--- config.mk ---
export PLATFORM = ihp-sg13g2
export DESIGN_NAME = thrust_src_arbiter
export DESIGN_NICKNAME = d
export VERILOG_FILES = /design/src/rtl/thrust_pkg.sv /design/src/rtl/rate_tick_gen.sv /design/src/rtl/thrust_src_arbiter.sv
export SDC_FILE = /design/constraint.sdc
export NUM_CORES = 1
export LEC_CHECK = 0
export ABC_CLOCK_PERIOD_IN_PS = 2100
export BUFFER_PORTS_ARGS = -buffer_cell sg13g2_buf_2
export CAP_MARGIN = 40
export CORE_UTILIZATION = 46
export CTS_CLUSTER_SIZE = 8
export DETAILED_ROUTE_END_ITERATION = 10
export PLACE_DENSITY = 0.66
export SLEW_MARGIN = 20
export SYNTH_ARGS = -nofsm -noshare
export SYNTH_HDL_FRONTEND = slang
export SYNTH_SLANG_ARGS = --single-unit
--- constraint.sdc ---
create_clock -name clk_25 -period 2.1 [get_ports clk_25]
set_input_delay 0.105 -clock clk_25 [delete_from_list [all_inputs] [get_ports clk_25]]
set_output_delay 0.105 -clock clk_25 [all_outputs]
set_load 0.01 [all_outputs]
--- src/rtl/thrust_pkg.sv ---
// Shared types and constants for the thrust source arbiter and the wrapper
// logic that inspects its owner/mode encodings.
package thrust_pkg;

  localparam int THRUST_W = 8;

  typedef enum logic [1:0] {
    OWN_NONE    = 2'b00,
    OWN_ANALOG  = 2'b01,
    OWN_DIGITAL = 2'b10
  } owner_t;

  typedef enum logic [1:0] {
    MODE_AUTO     = 2'b00,
    MODE_ANALOG   = 2'b01,
    MODE_DIGITAL  = 2'b10,
    MODE_AUTO_ALT = 2'b11
  } mode_t;

  // The spare encoding behaves as auto, so fold it before any comparison;
  // otherwise 00 <-> 11 would look like a mode change.
  function automatic mode_t norm_mode(input logic [1:0] m);
    mode_t r;
    r = (m == 2'b11) ? MODE_AUTO : mode_t'(m);
    return r;
  endfunction

endpackage

--- src/rtl/rate_tick_gen.sv ---
// Free-running 0..TICK_DIV-1 counter with a registered single-cycle strobe
// that is high exactly while the counter holds TICK_DIV-1.
module rate_tick_gen #(
  parameter int TICK_DIV = 98425
) (
  input  logic clk,
  input  logic rst_n,
  output logic o_tick
);

  localparam int                CNT_W = $clog2(TICK_DIV);
  localparam logic [CNT_W-1:0]  LAST  = CNT_W'(TICK_DIV - 1);
  localparam logic [CNT_W-1:0]  PRE   = CNT_W'(TICK_DIV - 2);

  logic [CNT_W-1:0] r_cnt;
  logic             r_tick;

  // NOTE: state is updated with non-blocking assignments so every register
  // samples the pre-edge value of its neighbours, independent of block order.
  always_ff @(posedge clk or negedge rst_n) begin
    if (!rst_n) begin
      r_cnt  <= '0;
      r_tick <= 1'b0;
    end else begin
      r_cnt  <= (r_cnt == LAST) ? '0 : r_cnt + CNT_W'(1);
      // Raised one count early so the strobe lines up with r_cnt == LAST.
      r_tick <= (r_cnt == PRE);
    end
  end

  assign o_tick = r_tick;

endmodule

--- src/rtl/thrust_src_arbiter.sv ---
// Arbitrates the thrust lever between the analog stick and a digital up/down
// ramp, handing ownership over without a jump in the registered thrust value.
module thrust_src_arbiter
  import thrust_pkg::*;
#(
  parameter int TICK_DIV      = 98425,
  parameter int THRUST_MAX    = 254,
  parameter int DEADZONE      = 8,
  parameter int RELEASE_TICKS = 64
) (
  input  logic                clk_25,
  input  logic                RESET_L,
  input  logic [1:0]          mode_sel,
  input  logic signed [7:0]   analog_y,
  input  logic                dig_up,
  input  logic                dig_down,
  output logic [THRUST_W-1:0] thrust,
  output logic [1:0]          owner,
  output logic                ramp_tick
);

  localparam logic [1:0] ST_IDLE    = 2'b00;
  localparam logic [1:0] ST_ANALOG  = 2'b01;
  localparam logic [1:0] ST_DIGITAL = 2'b10;

  localparam int                   REL_W    = $clog2(RELEASE_TICKS + 1);
  localparam logic [REL_W-1:0]     REL_MAX  = REL_W'(RELEASE_TICKS);
  localparam logic [REL_W-1:0]     REL_LAST = REL_W'(RELEASE_TICKS - 1);
  localparam logic [THRUST_W-1:0]  T_MAX    = THRUST_W'(THRUST_MAX);

  logic [1:0]          r_state;
  logic [1:0]          w_state_nxt;
  logic [THRUST_W-1:0] r_thrust;
  logic [REL_W-1:0]    r_rel;
  mode_t               r_mode;
  mode_t               w_mode;
  logic                w_mode_chg;
  logic                w_tick;

  logic signed [8:0]   w_y9;
  logic signed [9:0]   w_diff;
  logic [8:0]          w_mag;
  logic [THRUST_W-1:0] w_a_val;
  logic [THRUST_W-1:0] w_ramp_val;
  logic                w_a_active;
  logic                w_d_active;
  logic                w_own_active;
  logic                w_rel_done;
  owner_t              w_owner;

  rate_tick_gen #(
    .TICK_DIV (TICK_DIV)
  ) u_tick (
    .clk    (clk_25),
    .rst_n  (RESET_L),
    .o_tick (w_tick)
  );

  // Stick rest is 0; full up (-128) maps to 255 before the clamp.
  assign w_y9   = {analog_y[7], analog_y};
  assign w_diff = 10'sd127 - $signed({w_y9[8], w_y9});
  assign w_mag  = w_y9[8] ? 9'(-w_y9) : w_y9;

  assign w_a_active = (w_mag > 9'(DEADZONE));
  assign w_d_active = dig_up ^ dig_down;

  // NOTE: every output of a combinational block gets a default first, so no
  // path leaves it unassigned and no latch is inferred.
  always_comb begin
    w_a_val = w_diff[THRUST_W-1:0];
    if (w_diff < 10'sd0)
      w_a_val = '0;
    else if (w_diff > $signed({2'b00, T_MAX}))
      w_a_val = T_MAX;
  end

  always_comb begin
    w_ramp_val = r_thrust;
    if (dig_up && !dig_down)
      w_ramp_val = (r_thrust >= T_MAX) ? T_MAX : r_thrust + THRUST_W'(1);
    else if (dig_down && !dig_up)
      w_ramp_val = (r_thrust == '0) ? '0 : r_thrust - THRUST_W'(1);
  end

  assign w_mode     = norm_mode(mode_sel);
  assign w_mode_chg = (w_mode != r_mode);

  assign w_own_active = ((r_state == ST_ANALOG)  && w_a_active) ||
                        ((r_state == ST_DIGITAL) && w_d_active);
  assign w_rel_done   = w_tick && !w_own_active && (r_rel >= REL_LAST);

  always_comb begin
    w_state_nxt = r_state;
    if (w_mode_chg) begin
      w_state_nxt = ST_IDLE;
    end else begin
      case (w_mode)
        MODE_ANALOG:  w_state_nxt = ST_ANALOG;
        MODE_DIGITAL: w_state_nxt = ST_DIGITAL;
        default: begin
          case (r_state)
            ST_IDLE: begin
              if (w_d_active)      w_state_nxt = ST_DIGITAL;
              else if (w_a_active) w_state_nxt = ST_ANALOG;
            end
            ST_ANALOG: begin
              if (w_d_active)      w_state_nxt = ST_DIGITAL;
              else if (w_rel_done) w_state_nxt = ST_IDLE;
            end
            ST_DIGITAL: begin
              if (w_d_active)      w_state_nxt = ST_DIGITAL;
              else if (w_a_active) w_state_nxt = ST_ANALOG;
              else if (w_rel_done) w_state_nxt = ST_IDLE;
            end
            default:               w_state_nxt = ST_IDLE;
          endcase
        end
      endcase
    end
  end

  always_ff @(posedge clk_25 or negedge RESET_L) begin
    if (!RESET_L) begin
      r_state  <= ST_IDLE;
      r_thrust <= '0;
      r_rel    <= '0;
      r_mode   <= MODE_AUTO;
    end else begin
      r_state <= w_state_nxt;
      r_mode  <= w_mode;

      if (w_mode_chg || (w_state_nxt != r_state) || w_own_active)
        r_rel <= '0;
      else if (w_tick && (r_rel != REL_MAX))
        r_rel <= r_rel + REL_W'(1);

      // Thrust follows the state being left, so a handoff to DIGITAL ramps
      // from the last analog value and a handoff to ANALOG lands next cycle.
      if (!w_mode_chg) begin
        case (r_state)
          ST_ANALOG:  r_thrust <= w_a_val;
          ST_DIGITAL: if (w_tick) r_thrust <= w_ramp_val;
          default:    r_thrust <= r_thrust;
        endcase
      end
    end
  end

  assign w_owner   = owner_t'(r_state);
  assign owner     = w_owner;
  assign thrust    = r_thrust;
  assign ramp_tick = w_tick;

endmodule

==> impl_metrics.ini, run 1 <==
[min_path]
hold-path-cell-count = 2
hold_end = r_mode[1]$_DFF_PN0_
hold_start = mode_sel[0]
min_path_type = in -> reg

[yosys]
synth-seq-area-share_pct = 44.8
synth_top_area_cell = dfrbpq_1
syn-num-nets = 265
yosys_warnings = 1
muxShareOfSynthArea_pct = 2.29
synth_top_area_share_pct = 44.8
synthCells = 251
syn-cell-area_sq_um = 4040
yosys.area_share.xor_xnor_pct = 8.26
avgSynthCellArea_sq_um = 16.1
synth_comb_area_leader = simple AND/OR/NAND/NOR gates
synth_area_leaders = dfrbpq_1, xor2_1, nor3_1, a21oi_1, nand2_1
ys_seq_elements = 37
synth_cell_types = 34
synth_compound_area_share_pct = 13.6
synth-simple-area-share_pct = 26.7

[global_routing]
grt_first_pass_wirelength_mm = 11.3
grt_usage_pct = 6.16
gr-total-overflow = 0
grt_max_degree = 9
first_global_vias = 1961
antenna_found_initial = 0

[pwr]
leakage_nw = 269
swShare_pct = 24.1
p_per_area_nw_per_um2 = 406
pwr-share-seq_pct = 61.9
power.internal_mw = 1.35
pwr-share-clk_pct = 17.8
irDropWorstVdd_mv = 3.27
p_comb_share_pct = 20.4
switching_power_mw = 0.430

[clock_network]
cts_buffers = 9
clk_pin_slew_ps = 40
cts.repair.resized = 0
tritoncts = done
cts-root-buf = buf_4
cts_buffer_depth = 2
postCtsHoldBufs = 0
clock_latency_ps = 220
cts.sinks = 37
h-tree-depth = 3
cts_setup_buffers = 0

[worst_setup_path]
cp-start-kind = flip-flop
r2r-end = r_rel[2]$_DFFE_PN0P_
critPathRequiredTime_ps = 2190
rr_startpoint = owner[0]$_DFF_PN0_
r2r_slack_ps = 740
crit_type = reg -> reg
cp.arrival_ps = 1440
rr_worst_depth = 7
critPathMaxFanout = 7
cp-end-kind = flip-flop

[sta]
clock.fmax_mhz = 736
maxSlewViolCount = 0
period_share_pct = 64.7
fin_ws_ps = 741
final_hold_viol_count = 0
finalWorstPathRequiredPeriod_ps = 1360
fin_setup_tns_ps = 0
max_slew.worst_pin.slew_ps = 397
fin_skew_ps = 5.67
fanout_violations = 0
relSlewSlack_pct = 84.2
rsz0062_at_grt = false
setup_violations = 0

[floorplanning]
initial_core_util_pct = 47.9
die_width_um = 129
taps = 0
io_pins = 25
coreArea_sq_um = 8450
fp.dieArea_sq_um = 16600
rows = 24
die_h_um = 129

[finish]
post-route-util_pct = 52.0
final_nets = 306
multi_input_area_sq_um = 2060
mostFrequentLayoutCell = dfrbpq_1
antennaDiodeCount = 0
syn_to_final_growth_pct = 8.70
ff_latch_area_sq_um = 1810
final_cell_area_sq_um = 4400
drive_above_1_share_pct = 14.3
fillCellCount = 496
final_cell_mix = dfrbpq_1, buf_2, nand2_1, nor3_1, a21oi_1

[placed_design]
place_area_sq_um = 4250
place_congestion = 0.440
place_hpwl_mm = 5.26
place.port_buffers = 24
post-place-ws_ps = 760

[drt]
drc = 0
via_count = 1951
drt-initial-drc-count = 132
routedWlPerCell_um = 23.2
routed_wl_mm = 6.81
ant_nets = 0
viasPerCell = 6.66
dr.pass1.iters = 4

[run_status]
status = finished clean

[run]
drv_cap = 0
-- synthesized netlist by cell type, drive strengths merged --
cell type and n:
or2 3, xnor2 7, dfrbpq 37, a22oi 3
nand2 21, and3 2, nor2b 7, or4 1
or3 1, a21oi 21, and4 1, nand3b 3
nor2 14, nand3 11, inv 14, and2 5
a221oi 8, buf 6, o21ai 15, mux2 5
nor3 21, xor2 16, nor4 12, nand2b 6
nand4 6, a21o 5
-- metal layers --
| layer | vias to the layer above | track usage [%] | wire [um] |
|---|---|---|---|
| Metal5 | - | 0 | 0 |
| Metal4 | 0 | 0 | 269 |
| Metal3 | 47 | 9.44 | 3050 |
| Metal2 | 891 | 16.0 | 3490 |
| Metal1 | 1013 | - | - |
-- per-stage QoR --
step / total power, mW / hold WS [ps] / std cells
3_3_place_gp: 1.48 / 286 / 281
6_report: 1.79 / 79.5 / 293
2_1_floorplan: 1.37 / 176 / 251
5_1_grt: 1.88 / 57.9 / 293
3_5_place_dp: 1.48 / 285 / 281
4_1_cts: 1.80 / 65.1 / 293
-- state kept, by name, summed over array words and instances, names as in the netlist --
register,cells
owner,2
r_mode,2
r_rel,7
thrust,8
u_tick.o_tick,1
u_tick.r_cnt,17
-- cell families after synthesis --
kind of cell	after synthesis
simple gates	114
compound gates	52
flops	37
xor+xnor	23
buf+inv	20
mux	5
-- power by group through the flow --
stage / Clock (mW) / Combinational, mW / Sequential [mW]
after detailed placement: 0 / 0.363 / 1.12
after floorplan: 0 / 0.239 / 1.13
after global placement: 0 / 0.363 / 1.11
after CTS: 0.330 / 0.366 / 1.10
after global routing: 0.359 / 0.410 / 1.11
final: 0.317 / 0.364 / 1.10
-- worst max-delay path: stages, from the launching register on --
cell,delay (ps)
dfrbpq_1,210
buf_1,120
nand2b_1,190
nor3_1,120
nand2_1,80
o21ai_1,140
mux2_2,250
nor3_1,110
-- worst max path at each step --
stage                     slack (ps)                    end  cells after the start             startpoint
after detailed placement         760   r_rel[2]$_DFFE_PN0P_                      7     owner[0]$_DFF_PN0_
after global placement           780  thrust[4]$_DFFE_PN0P_                      7  thrust[0]$_DFFE_PN0P_
after global routing             580   r_rel[2]$_DFFE_PN0P_                      7     owner[0]$_DFF_PN0_
final                            740   r_rel[2]$_DFFE_PN0P_                      7     owner[0]$_DFF_PN0_
after floorplan                  950  thrust[2]$_DFFE_PN0P_                      7  thrust[1]$_DFFE_PN0P_
after CTS                        740   r_rel[2]$_DFFE_PN0P_                      7     owner[0]$_DFF_PN0_
-- area by class of cell --
cell class,count,share of cell area [%]
multi-input combinational,194,46.8
sequential,37,41.2
inverter,14,1.73
timing repair buffer,36,6.93
clock buffer,9,2.97
clock inverter,3,0.371
(Power assumes the default switching activity.)
==> run 2: changes to the inputs <==
--- a/config.mk
+++ b/config.mk
@@ -5,7 +5,8 @@
 export SDC_FILE = /design/constraint.sdc
 export NUM_CORES = 1
 export LEC_CHECK = 0
-export ABC_CLOCK_PERIOD_IN_PS = 2100
+export ABC_AREA = 1
+export ABC_CLOCK_PERIOD_IN_PS = 1400
 export BUFFER_PORTS_ARGS = -buffer_cell sg13g2_buf_2
 export CAP_MARGIN = 40
 export CORE_UTILIZATION = 46
==> constraint.sdc (replaced) <==
create_clock -name clk_25 -period 1.4 [get_ports clk_25]
set_input_delay 0.07 -clock clk_25 [delete_from_list [all_inputs] [get_ports clk_25]]
set_output_delay 0.07 -clock clk_25 [all_outputs]
set_load 0.01 [all_outputs]
==> run 2 against run 1 <==
The flow now finishes with violations (setup timing); critical path type unchanged; synthesized cell count is 16% higher; sequential power increased by 50%; clock power grew 63%; first-iteration DRC count grew 2.3%; final cell count increased by 42%; combinational power is 88% higher; via count rose by 12%; maximum frequency fell by 8.0%; clock-buffer cell count up 4; total power grew 60%; final area is 18% higher.
==> impl_metrics.ini, run 2 <==
[run_status]
status = finished, violations left
violations = setup timing

[yosys]
synth_common_cells = inv_1, nand2_1, dfrbpq_1
synth_cell_types = 24
synthFlopType = dfrbpq_1
synth-seq-area-share_pct = 45.3
syn-num-nets = 306
synth_top_area_cell = dfrbpq_1
avgSynthCellArea_sq_um = 13.7
syn-cell-area_sq_um = 4000
ys_seq_elements = 37
synthCells = 292
yosysMostFrequentCell = inv_1
synth_top_area_share_pct = 45.3
yosys_warnings = 1
synth_area_leaders = dfrbpq_1, nand2_1, xnor2_1, nand3_1, o21ai_1

[drt]
via_count = 2194
ant_nets = 0
drc = 0
viasPerCell = 5.29
routedWlPerCell_um = 18.5
routed_wl_mm = 7.70
dr.pass1.iters = 4
drt-initial-drc-count = 135

[worst_setup_path]
rr_worst_depth = 14
r2r-end = u_tick.r_cnt[14]$_DFF_PN0_
slowest_stage = dfrbpq_2
crit_type = reg -> reg
cp-end-kind = flip-flop
cp_cell_sequence = nand2_2 > inv_2 > nand3_1 > nor2_2 > inv_2 > nor2_2 > nand2_2 > nor3_2 > and2_2 > nand3_1 > buf_1 > buf_2 > o21ai_1 > nor2b_2
cp-start-kind = flip-flop
cp.arrival_ps = 1590
r2r_slack_ps = -80
rr_startpoint = u_tick.r_cnt[1]$_DFF_PN0_
critPathRequiredTime_ps = 1510
critPathMaxFanout = 2
slowest_delay_ps = 190

[finish]
final_cell_mix = buf_1, inv_1, dfrbpq_1, nand2_1, buf_2
largest_register_ffs = 17
stdcell_count = 415
drive_above_1_share_pct = 20.2
regMostFlops = u_tick.r_cnt
mostFrequentLayoutCell = buf_1
antennaDiodeCount = 0
final_nets = 424
syn_to_final_growth_pct = 29.6

[sta]
max_slew.worst_pin.slew_ps = 229
final_hold_viol_count = 0
maxSlewViolCount = 0
setup_violations = 6
clock.fmax_mhz = 677
fin_ws_ps = -76.6
fanout_violations = 0
rsz0062_at_grt = true
fin_skew_ps = 6.87
period_share_pct = 105
holdWs_ps = 72.7
finalWorstPathRequiredPeriod_ps = 1480
relSlewSlack_pct = 90.9

[clock_network]
cts_buffers = 9
cts-root-buf = buf_4
cts.sinks = 37
clock_latency_ps = 220
clk_pin_slew_ps = 40
tritoncts = done
h-tree-depth = 3
postCtsHoldBufs = 0
cts_buffer_depth = 2

[pwr]
p_per_area_nw_per_um2 = 551
pwr-share-clk_pct = 18.1
pwr-share-seq_pct = 57.9
leakage_nw = 225
swShare_pct = 24.8
p_comb_share_pct = 24.0
irDropWorstVdd_mv = 9.76
p_total_mw = 2.86
switching_power_mw = 0.708
power.internal_mw = 2.15

[placed_design]
place_congestion = 0.466
dp.cells = 362
place_hpwl_mm = 5.57
post-place-ws_ps = -81.4
place.port_buffers = 24

[global_routing]
gr-total-overflow = 0
grt_usage_pct = 6.87
grt_max_degree = 9
first_global_vias = 2209
antenna_found_initial = 0
grt_first_pass_wirelength_mm = 12.6

[floorplanning]
io_pins = 25
fp.dieArea_sq_um = 16500
die_h_um = 128
taps = 0
coreArea_sq_um = 8400
rows = 24
initial_core_util_pct = 47.6
die_width_um = 128

[min_path]
min_path_type = in -> reg
hold_start = mode_sel[0]
hold_end = r_mode[1]$_DFF_PN0_
hold-path-cell-count = 3

[run]
drv_cap = 0
[run 2: cell count changes in the layout (fill, tap and decap cells not counted), sizes merged, moves of 10 or more]
cell,previous run,this run
nand2,21,41
nand3,11,27
inv,17,46
o21ai,15,25
xnor2,7,18
a21oi,21,11
xor2,16,3
buf,45,123
nor2,14,34
[run 2: worst max-delay path by stage]
stage	from	end	slack (ps)	cells after the start
after floorplan	u_tick.r_cnt[0]$_DFF_PN0_	u_tick.r_cnt[16]$_DFF_PN0_	-90	14
after global placement	analog_y[2]	r_rel[6]$_DFFE_PN0P_	-20	15
after detailed placement	u_tick.r_cnt[1]$_DFF_PN0_	u_tick.r_cnt[16]$_DFF_PN0_	-80	14
after CTS	u_tick.r_cnt[1]$_DFF_PN0_	u_tick.r_cnt[16]$_DFF_PN0_	-80	14
after global routing	u_tick.r_cnt[1]$_DFF_PN0_	u_tick.r_cnt[16]$_DFF_PN0_	-220	14
final	u_tick.r_cnt[1]$_DFF_PN0_	u_tick.r_cnt[14]$_DFF_PN0_	-80	14
[run 2: cells by family after synthesis]
logic type	after synthesis	share of synthesized area [%]
AO/OA/AOI/OAI	38	8.70
XOR/XNOR	21	7.62
buffers and inverters	46	6.48
flip-flops	37	45.3
AND/OR/NAND/NOR	150	31.9
[run 2: metal layers]
metal   track usage (%)  wire, um  vias up
Metal1                -         -     1221
Metal4                0       201        0
Metal3             9.46      2910       29
Metal2             19.2      4590      944
Metal5                0         0        -
[run 2: critical path, delay by kind of cell (launching register included)]
kind	cells	cell delay (ps)
DFF	1	190
AOI/OAI and AO/OA	1	90
and+or+nand+nor	9	830
buffers and inverters	4	250
[run 2: power by group through the flow]
| stage | sequential [mW] | clock, mW | combinational (mW) |
|---|---|---|---|
| final | 1.65 | 0.517 | 0.686 |
| after global routing | 1.66 | 0.576 | 0.766 |
| after CTS | 1.65 | 0.529 | 0.643 |
| after detailed placement | 1.66 | 0 | 0.634 |
| after global placement | 1.66 | 0 | 0.625 |
| after floorplan | 1.68 | 0 | 0.343 |
[run 2: final cells by class]
| cell class | count | area [sq um] |
|---|---|---|
| clock buffer | 13 | 160 |
| clock inverter | 3 | 16.3 |
| fill | 459 | 3220 |
| inverter | 43 | 243 |
| multi-input combinational | 209 | 2050 |
| sequential | 37 | 1820 |
| timing repair buffer | 110 | 902 |
[run 2: through the flow]
| step | utilization [%] | area (sq um) | TNS, ps |
|---|---|---|---|
| 5_1_grt | 61.7 | 5190 | -1410 |
| 3_5_place_dp | 54.4 | 4570 | -537 |
| 2_1_floorplan | - | 4010 | -151 |
| 4_1_cts | 59.0 | 4960 | -152 |
| 6_report | 61.7 | 5190 | -271 |
| 3_3_place_gp | 54.4 | 4570 | -128 |
[run 2: timing repair]
action,CTS,global route
pin swaps,1,16
setup buffers,28,13
setup endpoints to repair,10,18
resized for setup,1,35
==> run 3: changes to the inputs <==
--- a/config.mk
+++ b/config.mk
@@ -9,10 +9,12 @@
 export ABC_CLOCK_PERIOD_IN_PS = 1400
 export BUFFER_PORTS_ARGS = -buffer_cell sg13g2_buf_2
 export CAP_MARGIN = 40
+export CORE_MARGIN = 24
 export CORE_UTILIZATION = 46
 export CTS_CLUSTER_SIZE = 8
 export DETAILED_ROUTE_END_ITERATION = 10
 export PLACE_DENSITY = 0.66
+export REMOVE_ABC_BUFFERS = 1
 export SLEW_MARGIN = 20
 export SYNTH_ARGS = -nofsm -noshare
 export SYNTH_HDL_FRONTEND = slang
==> run 3 against run 2 <==
Via count shrank 6.2%; highest routed layer is now Metal5; non-clock buffer count shrank 26; clock-buffer cell count shrank 4; global-route usage shrank 1.6 points; clock skew shrank 1.3 ps; combinational power shrank 3.6%; die area grew 21%; sequential cell count is the same; worst hold slack gained 13 ps; critical path type unchanged; the run still ends with setup timing unresolved; total power shrank 2.0%.
==> impl_metrics.ini, run 3 (synthesized netlist as in run 2, its figures left out) <==
[run_status]
status = finished, violations left
violations = setup timing

[placed_design]
dp.cells = 366
place_hpwl_mm = 5.78
place_area_sq_um = 4600
place_congestion = 0.492
place.port_buffers = 24
post-place-ws_ps = -68.7

[finish]
final_cell_mix = buf_1, inv_1, dfrbpq_1, nand2_1, nor2_1
stdcell_count = 385
mostFrequentLayoutCell = buf_1
post-route-util_pct = 58.0
regMostFlops = u_tick.r_cnt
final_cell_area_sq_um = 4900
drive_above_1_share_pct = 18.2
antennaDiodeCount = 0
syn_to_final_growth_pct = 22.4
largest_register_ffs = 17
final_nets = 398

[sta]
final_hold_viol_count = 0
setup_violations = 1
fin_setup_tns_ps = -3.25
fin_ws_ps = -3.25
maxSlewViolCount = 0
clock.fmax_mhz = 713
relSlewSlack_pct = 91.5
period_share_pct = 100
rsz0062_at_grt = true
max_slew.worst_pin.slew_ps = 213
holdWs_ps = 85.5
fanout_violations = 0
finalWorstPathRequiredPeriod_ps = 1400
fin_skew_ps = 5.55

[floorplanning]
die_h_um = 141
initial_core_util_pct = 47.4
io_pins = 25
fp.dieArea_sq_um = 20000
taps = 0
die_width_um = 141
rows = 24
coreArea_sq_um = 8450

[min_path]
min_path_type = in -> reg

[clock_network]
cts_buffer_depth = 2
cts-root-buf = buf_4
h-tree-depth = 3
clk_pin_slew_ps = 40
cts_buffers = 9
tritoncts = done
clock_latency_ps = 220
cts.sinks = 37

[global_routing]
busiest_layer = Metal2
gr-total-overflow = 0
grt_max_degree = 9
grt_use_metal4_pct = 0
first_global_vias = 2137
use_metal2_pct = 14.1
use_metal3_pct = 7.79
grt_usage_pct = 5.28
grt_first_pass_wirelength_mm = 12.0
antenna_found_initial = 0

[worst_setup_path]
startpoint = u_tick.r_cnt[1]$_DFF_PN0_
rr_worst_depth = 14
cp-start-kind = flip-flop
critPathMaxFanout = 4
crit_type = reg -> reg
critPathRequiredTime_ps = 1510
r2r_slack_ps = -3
cp.arrival_ps = 1510
r2r-end = u_tick.r_cnt[16]$_DFF_PN0_
cp-end-kind = flip-flop
rr_startpoint = u_tick.r_cnt[1]$_DFF_PN0_
cp-endpoint = u_tick.r_cnt[16]$_DFF_PN0_

[pwr]
pwr-share-clk_pct = 17.3
leakage_nw = 238
p_per_area_nw_per_um2 = 571
p_total_mw = 2.80
switching_power_mw = 0.694
swShare_pct = 24.8
pwr-share-seq_pct = 59.0
p_comb_share_pct = 23.6
power.internal_mw = 2.11
irDropWorstVdd_mv = 7.60

[drt]
ant_nets = 0
viasPerCell = 5.34
routedWlPerCell_um = 19.1
drt-initial-drc-count = 144
route.layer.metal2.wl_mm = 4.25
routed_wl_mm = 7.35
via_count = 2057
wl_metal4_um = 142
dr.pass1.iters = 4
dr_wl_metal3_mm = 2.95
drc = 0

[run]
drv_cap = 0
==> run 3: area by class of cell <==
class / count / area [sq um]
timing repair buffer: 84 / 682
fill: 499 / 3550
inverter: 43 / 241
clock buffer: 9 / 131
multi-input combinational: 209 / 2010
sequential: 37 / 1820
clock inverter: 3 / 16.3
==> run 3: metal layers <==
layer / part of all wire, % / vias to the layer above
Metal1: - / 1159
Metal2: 58 / 875
Metal3: 40 / 20
Metal4: 1.9 / 3
Metal5: 0.16 / -
==> run 3: repair_timing <==
action                                  4_1_cts  5_1_grt
hold endpoints to repair                      0        0
resized for setup                             0       22
pin swaps                                     0        7
hold buffers                                  0        0
endpoints found under the setup margin        1       18
setup buffers                                 0        7
==> run 3: worst min-delay path by stage <==
stage	start	end	slack [ps]	cells past startpoint
floorplan	mode_sel[0]	r_mode[1]$_DFF_PN0_	160	1
global placement	u_tick.r_cnt[3]$_DFF_PN0_	u_tick.o_tick$_DFF_PN0_	260	1
detailed placement	u_tick.r_cnt[3]$_DFF_PN0_	u_tick.o_tick$_DFF_PN0_	260	1
CTS	mode_sel[0]	r_mode[1]$_DFF_PN0_	70	3
global route	RESET_L	u_tick.r_cnt[2]$_DFF_PN0_	80	1
finish	mode_sel[0]	r_mode[1]$_DFF_PN0_	90	3
==> run 3: worst max-delay path, stage by stage (launching register included) <==
cell and delay (ps):
dfrbpq_1 190, nand2_2 70, inv_2 30, nand3_1 100, nor2_2 90, inv_2 40, nor2_2 60, nand2_2 60
nor3_2 80, and2_2 120, nand3_1 100, nor3_2 130, and2_1 140, nor2_2 40, nor2_2 50
==> run 3: power groups by stage <==
stage | Combinational (mW) | Sequential [mW] | Clock [mW]
floorplan | 0.341 | 1.68 | 0
global placement | 0.630 | 1.66 | 0
detailed placement | 0.638 | 1.66 | 0
CTS | 0.642 | 1.65 | 0.503
global route | 0.744 | 1.67 | 0.553
finish | 0.661 | 1.65 | 0.485
